## config.mk

```make
export PLATFORM = ihp-sg13g2
export DESIGN_NAME = instr_imm_encoder
export DESIGN_NICKNAME = d
export VERILOG_FILES = /design/src/rtl/riscv_enc_pkg.sv /design/src/rtl/imm_pack.sv /design/src/rtl/instr_imm_encoder.sv
export SDC_FILE = /design/constraint.sdc
export NUM_CORES = 1
export LEC_CHECK = 0
export ABC_AREA = 1
export BUFFER_PORTS_ARGS = -buffer_cell sg13g2_buf_2
export CAP_MARGIN = 40
export CORE_MARGIN = 25
export CORE_UTILIZATION = 29
export CTS_CLUSTER_DIAMETER = 50
export DETAILED_ROUTE_END_ITERATION = 8
export PLACE_DENSITY = 0.46
export SLEW_MARGIN = 10
export SYNTH_ARGS = -nofsm -noshare
export SYNTH_HDL_FRONTEND = slang
export SYNTH_SLANG_ARGS = --single-unit
export TNS_END_PERCENT = 20
```

## constraint.sdc

```tcl
create_clock -name clk -period 2.64 [get_ports clk]
set_input_delay 0.264 -clock clk [delete_from_list [all_inputs] [get_ports clk]]
set_output_delay 0.264 -clock clk [all_outputs]
set_load 0.05 [all_outputs]
```

## src/rtl/riscv_enc_pkg.sv

```systemverilog
// Shared formats, opcodes and immediate limits for the RV64 instruction encoder.
// Limits are signed 64-bit so range checks are plain comparisons.
package riscv_enc_pkg;

    typedef enum logic [2:0] {
        FMT_I  = 3'd0,
        FMT_S  = 3'd1,
        FMT_SB = 3'd2,
        FMT_U  = 3'd3,
        FMT_UJ = 3'd4
    } fmt_t;

    localparam logic [6:0] OP_IMM    = 7'b0010011;
    localparam logic [6:0] OP_LOAD   = 7'b0000011;
    localparam logic [6:0] OP_JALR   = 7'b1100111;
    localparam logic [6:0] OP_SYSTEM = 7'b1110011;
    localparam logic [6:0] OP_STORE  = 7'b0100011;
    localparam logic [6:0] OP_BRANCH = 7'b1100011;
    localparam logic [6:0] OP_LUI    = 7'b0110111;
    localparam logic [6:0] OP_JAL    = 7'b1101111;

    localparam logic signed [63:0] IMM_I_MIN  = -64'sd2048;
    localparam logic signed [63:0] IMM_I_MAX  = 64'sd2047;
    localparam logic signed [63:0] IMM_SB_MIN = -64'sd4096;
    localparam logic signed [63:0] IMM_SB_MAX = 64'sd4094;
    localparam logic signed [63:0] IMM_UJ_MIN = -64'sd1048576;
    localparam logic signed [63:0] IMM_UJ_MAX = 64'sd1048574;
    localparam logic signed [63:0] IMM_U_MIN  = -64'sd2147483648;
    localparam logic signed [63:0] IMM_U_MAX  = 64'sd2147483647;

    function automatic logic in_range(
        input logic signed [63:0] v,
        input logic signed [63:0] lo,
        input logic signed [63:0] hi
    );
        return (v >= lo) && (v <= hi);
    endfunction

endpackage

```

## src/rtl/imm_pack.sv

```systemverilog
// Combinational packer: range-checks the immediate and scatters it into
// the instruction word for the selected format.
import riscv_enc_pkg::*;

module imm_pack (
    input  logic [2:0]  i_fmt,
    input  logic [6:0]  i_opcode,
    input  logic [4:0]  i_rd,
    input  logic [4:0]  i_rs1,
    input  logic [4:0]  i_rs2,
    input  logic [2:0]  i_funct3,
    input  logic [63:0] i_imm,
    output logic [31:0] o_instr,
    output logic        o_err
);

    logic signed [63:0] w_imm;
    logic               w_ok;
    logic [31:0]        w_word;

    assign w_imm = i_imm;

    always_comb begin
        w_ok   = 1'b0;
        w_word = '0;
        case (i_fmt)
            FMT_I: begin
                w_ok   = in_range(w_imm, IMM_I_MIN, IMM_I_MAX);
                w_word = {i_imm[11:0], i_rs1, i_funct3, i_rd, i_opcode};
            end
            FMT_S: begin
                w_ok   = in_range(w_imm, IMM_I_MIN, IMM_I_MAX);
                w_word = {i_imm[11:5], i_rs2, i_rs1, i_funct3,
                          i_imm[4:0], i_opcode};
            end
            FMT_SB: begin
                w_ok   = in_range(w_imm, IMM_SB_MIN, IMM_SB_MAX) && !i_imm[0];
                w_word = {i_imm[12], i_imm[10:5], i_rs2, i_rs1, i_funct3,
                          i_imm[4:1], i_imm[11], i_opcode};
            end
            FMT_U: begin
                // Low 12 bits must be zero; range pins bits 63:31 to the sign.
                w_ok   = in_range(w_imm, IMM_U_MIN, IMM_U_MAX)
                         && (i_imm[11:0] == 12'd0);
                w_word = {i_imm[31:12], i_rd, i_opcode};
            end
            FMT_UJ: begin
                w_ok   = in_range(w_imm, IMM_UJ_MIN, IMM_UJ_MAX) && !i_imm[0];
                w_word = {i_imm[20], i_imm[10:1], i_imm[11], i_imm[19:12],
                          i_rd, i_opcode};
            end
            default: begin
                w_ok   = 1'b0;
                w_word = '0;
            end
        endcase
    end

    assign o_err   = !w_ok;
    assign o_instr = w_ok ? w_word : 32'h0;

endmodule

```

## src/rtl/instr_imm_encoder.sv

```systemverilog
// Two-stage valid/ready encoder: S1 holds the request, S2 holds the packed
// word; saturating counters track emitted good and rejected words.
import riscv_enc_pkg::*;

module instr_imm_encoder #(
    parameter int CNT_W = 16
) (
    input  logic             clk,
    input  logic             rst_n,
    input  logic             in_valid,
    output logic             in_ready,
    input  logic [2:0]       in_fmt,
    input  logic [6:0]       in_opcode,
    input  logic [4:0]       in_rd,
    input  logic [4:0]       in_rs1,
    input  logic [4:0]       in_rs2,
    input  logic [2:0]       in_funct3,
    input  logic [63:0]      in_imm,
    output logic             out_valid,
    input  logic             out_ready,
    output logic [31:0]      out_instr,
    output logic             out_err,
    output logic [CNT_W-1:0] cnt_ok,
    output logic [CNT_W-1:0] cnt_err
);

    logic             r_s1_valid;
    logic [2:0]       r_s1_fmt;
    logic [6:0]       r_s1_opcode;
    logic [4:0]       r_s1_rd;
    logic [4:0]       r_s1_rs1;
    logic [4:0]       r_s1_rs2;
    logic [2:0]       r_s1_funct3;
    logic [63:0]      r_s1_imm;
    logic             r_s2_valid;
    logic [31:0]      r_s2_instr;
    logic             r_s2_err;
    logic [CNT_W-1:0] r_cnt_ok;
    logic [CNT_W-1:0] r_cnt_err;

    logic        w_s2_adv;
    logic        w_s1_adv;
    logic        w_accept;
    logic        w_emit;
    logic [31:0] w_instr;
    logic        w_err;

    assign w_s2_adv = !r_s2_valid || out_ready;
    assign w_s1_adv = !r_s1_valid || w_s2_adv;
    assign w_accept = in_valid && w_s1_adv;
    assign w_emit   = r_s2_valid && out_ready;

    imm_pack u_pack (
        .i_fmt    (r_s1_fmt),
        .i_opcode (r_s1_opcode),
        .i_rd     (r_s1_rd),
        .i_rs1    (r_s1_rs1),
        .i_rs2    (r_s1_rs2),
        .i_funct3 (r_s1_funct3),
        .i_imm    (r_s1_imm),
        .o_instr  (w_instr),
        .o_err    (w_err)
    );

    always_ff @(posedge clk or negedge rst_n) begin
        if (!rst_n) begin
            r_s1_valid  <= 1'b0;
            r_s1_fmt    <= '0;
            r_s1_opcode <= '0;
            r_s1_rd     <= '0;
            r_s1_rs1    <= '0;
            r_s1_rs2    <= '0;
            r_s1_funct3 <= '0;
            r_s1_imm    <= '0;
        end else if (w_s1_adv) begin
            r_s1_valid <= in_valid;
            if (w_accept) begin
                r_s1_fmt    <= in_fmt;
                r_s1_opcode <= in_opcode;
                r_s1_rd     <= in_rd;
                r_s1_rs1    <= in_rs1;
                r_s1_rs2    <= in_rs2;
                r_s1_funct3 <= in_funct3;
                r_s1_imm    <= in_imm;
            end
        end
    end

    always_ff @(posedge clk or negedge rst_n) begin
        if (!rst_n) begin
            r_s2_valid <= 1'b0;
            r_s2_instr <= '0;
            r_s2_err   <= 1'b0;
        end else if (w_s2_adv) begin
            r_s2_valid <= r_s1_valid;
            if (r_s1_valid) begin
                r_s2_instr <= w_instr;
                r_s2_err   <= w_err;
            end
        end
    end

    always_ff @(posedge clk or negedge rst_n) begin
        if (!rst_n) begin
            r_cnt_ok  <= '0;
            r_cnt_err <= '0;
        end else if (w_emit) begin
            if (!r_s2_err && !(&r_cnt_ok))
                r_cnt_ok <= r_cnt_ok + CNT_W'(1);
            if (r_s2_err && !(&r_cnt_err))
                r_cnt_err <= r_cnt_err + CNT_W'(1);
        end
    end

    assign in_ready  = w_s1_adv;
    assign out_valid = r_s2_valid;
    assign out_instr = r_s2_instr;
    assign out_err   = r_s2_err;
    assign cnt_ok    = r_cnt_ok;
    assign cnt_err   = r_cnt_err;

endmodule
```

# Word-level counts from Yosys, hierarchy flattened
# Cells that the tools add are included.
# Widths: inputs -> output; s select.
# word_totals
register_bits	159
word_cells	59
# classes
add_sub_neg	2
magnitude_cmp	8
eq_ne	4
muxes	3
reduce_logical	29
# ops
cell	count
$pmux 32 s5	1
$ge 64x12->1 const B	1
$ge 64x13->1 const B	1
$ge 64x21->1 const B	1
$ge 64x32->1 const B	1
$le 64x12->1 const B	1
$le 64x13->1 const B	1
$le 64x21->1 const B	1
$le 64x32->1 const B	1
$add 16x1->16 const B	2
$mux 32	1
$reduce_and 16->1	2
$logic_not 12->1	1
$logic_and 1x1->1	11
$reduce_and 2->1	4
$logic_not 1->1	7
$eq 3x2->1 const B	2
$pmux 1 s4	1
$eq 3x1->1 const B	1
$eq 3x3->1 const B	1
$logic_not 3->1	1
$logic_or 1x1->1	2
$reduce_or 2->1	1

# Depth between registers and ports, before layout
# Gate-level depths: netlist (run 1).
# depth
ltp_word	5
mapped_depth	16
depth_no_buf	15

# By module
# A second synthesis (run 1) with hierarchy kept.
# hier_totals
cells_unflattened	725
area_unflattened_um2	14351.1
# by_module_without_submodules
mod	instances	cells_each	area_each_um2	seq_area_each_um2
instr_imm_encoder	1	490	11967.8	7789.2
imm_pack	1	235	2383.4	0.0

# Worst setup path before layout (run 1)
# Ideal clock, no wire load.
# synth_timing
kind	register to register
from	reg r_cnt_err[0], in the netlist cnt_err[0]
to	reg r_cnt_err[9], in the netlist cnt_err[9]
setup_ps	119
t_arrival_ps	1637
setup_slack_ps	884
stages_incl_launch_ff	17
path_buffers	2
period_less_slack_ps	1756
cell_sequence	dfrbpq_1 nand2_2 nor2b_2 nand2_2 nor2b_2 nand2_2 nor2b_2 nand2_2 nor2b_2 nand4_1 nor2b_2 nand3_1 buf_4 nand2_2 buf_8 nand2_2 nand2_2
# synth_between
elab_chain_cells	4
# synth_lines
item	line_no	source
start: declaration	instr_imm_encoder.sv:39	logic [CNT_W-1:0] r_cnt_err;
start signal: assignment	instr_imm_encoder.sv:111	r_cnt_err <= r_cnt_err + CNT_W'(1);
parallel branches: the longest is 4 deep, another holds $add 16x1->16	n/a	
# Parallel ways; which one is timed is not known.
# A chain may end at the register's enable or synchronous reset.

# Worst setup path after layout (run 1)
# layout_timing
from	reg r_cnt_ok[0], in the netlist cnt_ok[0]
to	reg r_cnt_ok[3], in the netlist cnt_ok[3]
# layout_between
elab_chain_cells	4
# layout_lines
item	line_no	source
start: declaration	instr_imm_encoder.sv:38	logic [CNT_W-1:0] r_cnt_ok;
start signal: assignment	instr_imm_encoder.sv:109	r_cnt_ok <= r_cnt_ok + CNT_W'(1);
parallel branches: the longest is 4 deep, another holds $add 16x1->16	n/a	
# Parallel ways; which one is timed is not known.

==> results of run 1 <==
## power by group
group          internal, µW  total (µW)  switching [µW]
Sequential             3530        3660             135
Clock                  1800        2620             817
Combinational           274         643             369
Total                  5600        6920            1320
## kinds of logic (layout without fill, tap and decap cells)
logic type,Yosys count,after routing,share of synthesized area
mux,54,54,0.07161
simple gates,368,368,0.2314
xor+xnor,17,17,0.01804
compound gates,83,83,0.05777
flops,159,159,0.5693
buf+inv,105,354,0.05185
## flip-flops by register name, summed over array words and instances (netlist names)
name	flops
out_valid	1
r_s1_rd	5
r_s1_opcode	7
r_s1_valid	1
out_instr	32
r_s1_fmt	3
cnt_err	16
r_s1_rs1	5
r_s1_funct3	3
r_s1_imm	64
out_err	1
cnt_ok	16
r_s1_rs2	5
## metal layers
layer   vias to the layer above  wire length (µm)  global-route usage
Metal3                       25             15440              0.1038
Metal5                        -                 0                   0
Metal2                     2645             16650              0.1354
Metal1                     3253                 -                   -
Metal4                        0                78          0.00005953
## critical path, cell delays in order, from the launching register on
cell,delay [ns]
dfrbpq_1,0.23
nand2_2,0.09
nor3_2,0.10
nand4_1,0.20
nor3_2,0.16
nand4_1,0.20
nor3_2,0.14
nand3_1,0.28
buf_1,0.18
buf_1,0.12
nand2_1,0.04
nand2_1,0.05
nand2_1,0.03
## layout make-up
| type | instances | share of cell area |
|---|---|---|
| Multi-Input combinational cell | 522 | 0.3073 |
| Sequential cell | 159 | 0.4618 |
| Clock buffer | 49 | 0.08917 |
| Timing Repair Buffer | 237 | 0.1198 |
| Inverter | 67 | 0.02162 |
| Clock inverter | 1 | 0.0003227 |
## cell usage in the layout, fill, tap and decap left out, types with 3 or more instances in the layout
master    Yosys  final
buf_2         4    166
nand3b_1     14     14
nor2_1       71     71
buf_1        28     71
nand2_1     136    136
nor4_1       14     14
nand2b_1      4      4
a21oi_1      49     49
buf_16        0     16
nor3_2        3      3
nor2b_1       4      4
xor2_1        8      8
mux2_1       54     54
inv_1        67     68
xnor2_1       9      9
a22oi_1      19     19
nand3_1      55     55
dfrbpq_1    159    159
o21ai_1      14     14
buf_8         2     33
nand2_2      27     27
nand4_1      16     16
and2_1        3      3
nor2b_2       5      5
nor3_1       12     12
## worst paths after layout
path / depth (start not counted) / slack [ns] / start / to
max reg2reg: 12 / 0.72 / cnt_ok[0] / cnt_ok[3]
max: 12 / 0.72 / cnt_ok[0] / cnt_ok[3]
min: 2 / 0.06 / out_ready / out_valid
min reg2reg: 2 / 0.29 / r_s1_opcode[4] / out_instr[4]
min in group asynchronous: 1 / 0.14 / rst_n / r_s1_imm[49]
max in group asynchronous: 5 / 1.64 / rst_n / r_s1_opcode[3]
## through the flow
stage / cell area, µm² / total power (µW) / hold WS, ns / setup WS (ns) / std cells
finish: 16870 / 6922 / 0.05507 / 0.7181 / 1035
global route: 16870 / 7176 / 0.02776 / 0.4781 / 1035
CTS: 16870 / 6987 / 0.03352 / 0.6855 / 1035
detailed placement: 15360 / 4343 / 0.2815 / 0.6964 / 985
global placement: 15360 / 4343 / 0.2805 / 0.7195 / 985
floorplan: 13680 / 4074 / 0.2705 / 0.8843 / 786
==> results.toml, run 1 <==
[place]
hpwl_um = 25780
gp_congestion = 0.5073
port_buffers = 162

[pwr]
power.density_nw_per_um2 = 410.3
p_leak_uw = 1.951
vdd_ir_drop_max_mv = 10.15

[yosys]
netlist_area_um2 = 13680
synth_top_area_frac = 0.5693
synth_nets = 882
synth_largest_area_cell = "dfrbpq_1"
ys_ff_latch = 159
avgSynthCellArea_um2 = 17.41
yosys-top-cells-count = "159 x dfrbpq_1, 136 x nand2_1, 71 x nor2_1"
post-synth-top-count-cell = "dfrbpq_1"
synth_ff_type = "dfrbpq_1"
yosysSeqAreaShare = 0.5693
yosysWarnings = 1
yosysUniqueCellTypes = 30
synthCells = 786
synth.area.top_cells = "dfrbpq_1 57%, nand2_1 7.2%, mux2_1 7.2%, nor2_1 3.8%, nand3_1 3.6%"

[final_layout]
nNetsFinal = 1132
diodes = 0
filler_cell_count = 3028
fin_util = 0.3617
regArea_um2 = 7789
drive_above_1_share = 0.2425
multi_input_area_um2 = 5184
area_delta_synth_final_pct = 23.29

[die]
fp-row-count = 57
die_x_um = 267.2
die_h_um = 267.2
core_area_um2 = 46640
start_util = 0.2933
design.portCount = 163
tap_cells = 0
die-area_um2 = 71400

[sta]
finalCriticalPeriod_ns = 1.922
drv_fanout = 1
tightest_slew_ns = 0.3972
fin_crit_sh = 0.7280
timing.fmax_ghz = 0.5203
hold_violations = 0
rsz0062_at_grt = "no"
setup_viol = 0
fin_skew_ns = 0.003955
drv_slew = 0
relSlewSlack = 0.8416
finalSetupTns_ns = 0

[status]
outcome = "complete, but fails checks"
violations = "fanout limit"

[run]
maxCapViolCount = 0

[routing]
drc = 0
via_count = 5923
viasPerCell = 5.723
drt.antenna.violating_nets = 0
drt_pass1_iterations = 4
drt-total-wl_um = 32170
wl_per_cell_um = 31.08
first_iter_violations = 202

[cts]
ctsRootBufferMaster = "buf_8"
cts_buffers = 49
cts_setup_buffers = 0
hold_buffers = 0
cts_tree = "done"
htree_levels = 5
cts_resized = 0
clkLatencyLatePin_ns = 0.37
clk_pin_slew_worst_paths_ns = 0.03
clkSinkCount = 159
cts.path.max_buffers = 3

[worst_setup_path]
critPathArrivalTime_ns = 2.17
endpoint_kind = "register"
cp_max_fo = 8
start_kind = "register"
cp_data_required_time_ns = 2.89
critPathKind = "reg2reg"

[global_routing]
grt-ovfl-total = 0
grt_pass1_wl_um = 47820
grt_pass1_vias = 6477
antenna_found_initial = 0
grt_max_degree = 17
grt_usage = 0.05913

[hold_path]
hold_path.class = "in2reg"
(Power assumes the default switching activity.)
==> run 2, diff against run 1 <==
Settings changed: PLACE_DENSITY 0.46 to 0.47.
Clock period 2.64 ns to 1.7 ns, I/O delays scaled along.
==> run 2 against run 1 <==
  * Global-route usage up 0.28 points
  * Clock skew up 0.015 ns
  * Critical path depth up 5
  * Register-to-register slack worse by 0.61 ns
  * Die area unchanged
  * Utilization up 4.1 points
  * Largest power group unchanged
  * Non-clock buffer count up 130
  * The flow still finishes with violations (fanout limit)
==> results.toml, run 2 (same netlist as run 1, synthesis figures left out) <==
[cts]
htree_levels = 5
cts_buffers = 49
clkSinkCount = 159
cts_tree = "done"
ctsRootBufferMaster = "buf_8"
cts.path.max_buffers = 3
clk_pin_slew_worst_paths_ns = 0.03
clkLatencyLatePin_ns = 0.38

[place]
port_buffers = 162
gp_congestion = 0.5212
hpwl_um = 26030

[routing]
via_count = 6446
viasPerCell = 5.533
wl_metal3_um = 15970
drt-total-wl_um = 33680
wl_per_cell_um = 28.91
metal2_length_um = 17470
drt_pass1_iterations = 4
wl_metal4_um = 249
drt.antenna.violating_nets = 0
first_iter_violations = 214
drc = 0

[pwr]
vdd_ir_drop_max_mv = 13.98
power.density_nw_per_um2 = 582.0
p_leak_uw = 1.871

[global_routing]
grt-ovfl-total = 0
grt_max_degree = 17
grt_pass1_vias = 7059
antenna_found_initial = 0
grt_pass1_wl_um = 50400
grt_usage = 0.06191

[sta]
drv_fanout = 1
fin_skew_ns = 0.01932
finalSetupTns_ns = 0
hold_violations = 0
fin_crit_sh = 0.9348
drv_slew = 0
setup_viol = 0
tightest_slew_ns = 0.4521
hold_ws_ns = 0.2302
timing.fmax_ghz = 0.6293
finalCriticalPeriod_ns = 1.589
relSlewSlack = 0.8197

[hold_path]
hold_path.class = "in2reg"

[worst_setup_path]
rr_worst_depth = 17
start_kind = "register"
reg2reg_slack_ns = 0.11
r2r-end = "cnt_err[14]"
cp_max_fo = 4
crit_path_end = "cnt_err[14]"
critPathArrivalTime_ns = 1.84
startpoint = "cnt_err[0]"
cp_data_required_time_ns = 1.95
critPathKind = "reg2reg"
endpoint_kind = "register"
r2r_start = "cnt_err[0]"

[final_layout]
regMostFlops = "r_s1_imm"
final_cell_mix = "175 x buf_2, 154 x dfrbpq_1, 134 x nand2_1"
multi_input_area_um2 = 5209
filler_cell_count = 2902
largest_reg_flops = 64
drive_above_1_share = 0.2361
area_delta_synth_final_pct = 37.25
diodes = 0
nNetsFinal = 1262
final_common_cell = "buf_2"
fin_util = 0.4026
regArea_um2 = 7798

[die]
die_h_um = 267.2
die-area_um2 = 71400
die_x_um = 267.2
tap_cells = 0
design.portCount = 163
start_util = 0.2933
fp-row-count = 57
core_area_um2 = 46640

[run]
maxCapViolCount = 0

[status]
outcome = "complete, but fails checks"
violations = "fanout limit"
[run 2: worst max-delay path, cell delays in order, from the launching register on]
cell and delay [ns]:
dfrbpq_2 0.20, nand2_2 0.06, nor2b_2 0.07, nand2_2 0.07, nor2b_2 0.08, nand2_2 0.06
nor2b_2 0.07, nand2_2 0.06, nor2b_2 0.10, nand4_1 0.17, nor2b_2 0.09, buf_1 0.10
buf_1 0.08, inv_1 0.04, nor2_2 0.07, nand2_2 0.06, nor2_1 0.06, nor2_1 0.04
[run 2: what timing repair did]
| action | CTS | global route |
|---|---|---|
| pin swaps | 0 | 3 |
| setup buffers | 0 | 16 |
| endpoints found under the hold margin | 93 | 0 |
| endpoints found under the setup margin | 8 | 50 |
| hold buffers | 93 | 0 |
| gates resized for setup | 1 | 11 |
[run 2: power breakdown]
group / total (µW) / switching [µW] / internal [µW]
logic: 1200 / 621 / 578
registers: 5690 / 199 / 5490
clock network: 4050 / 1250 / 2790
[run 2: how the worst min path moves through the flow]
stage / startpoint / to / slack [ns] / cells after the start
5_1_grt: rst_n / r_s1_imm[53] / 0.24 / 2
3_3_place_gp: r_s1_valid / out_valid / 0.28 / 2
3_5_place_dp: r_s1_valid / out_valid / 0.29 / 2
6_report: in_valid / r_s1_rs2[4] / 0.23 / 4
2_1_floorplan: out_ready / out_valid / 0.25 / 1
4_1_cts: in_valid / r_s1_rs2[4] / 0.22 / 4
[run 2: cell type report]
class,count,area share
Clock inverter,1,0.0002899
Clock buffer,49,0.08010
Inverter,67,0.01942
Sequential cell,159,0.4153
Multi-Input combinational cell,522,0.2774
Timing Repair Buffer,367,0.2075
[run 2: per-layer routing]
metal,track usage,share of wire,vias to the layer above
Metal1,-,-,3518
Metal3,0.1064,0.47,37
Metal4,0,0.0074,2
Metal2,0.1448,0.52,2889
Metal5,0,0.000030,-
[run 2: stage by stage]
step           power (µW)  instance area (µm²)  setup slack, ns  instances
2_1_floorplan        6333                13690          0.03673        786
3_3_place_gp         6776                15580          0.05581       1006
3_5_place_dp         6772                15580         -0.01103       1006
4_1_cts             11010                18610        -0.004950       1149
5_1_grt             11350                18780         -0.01978       1165
6_report            10930                18780           0.1109       1165
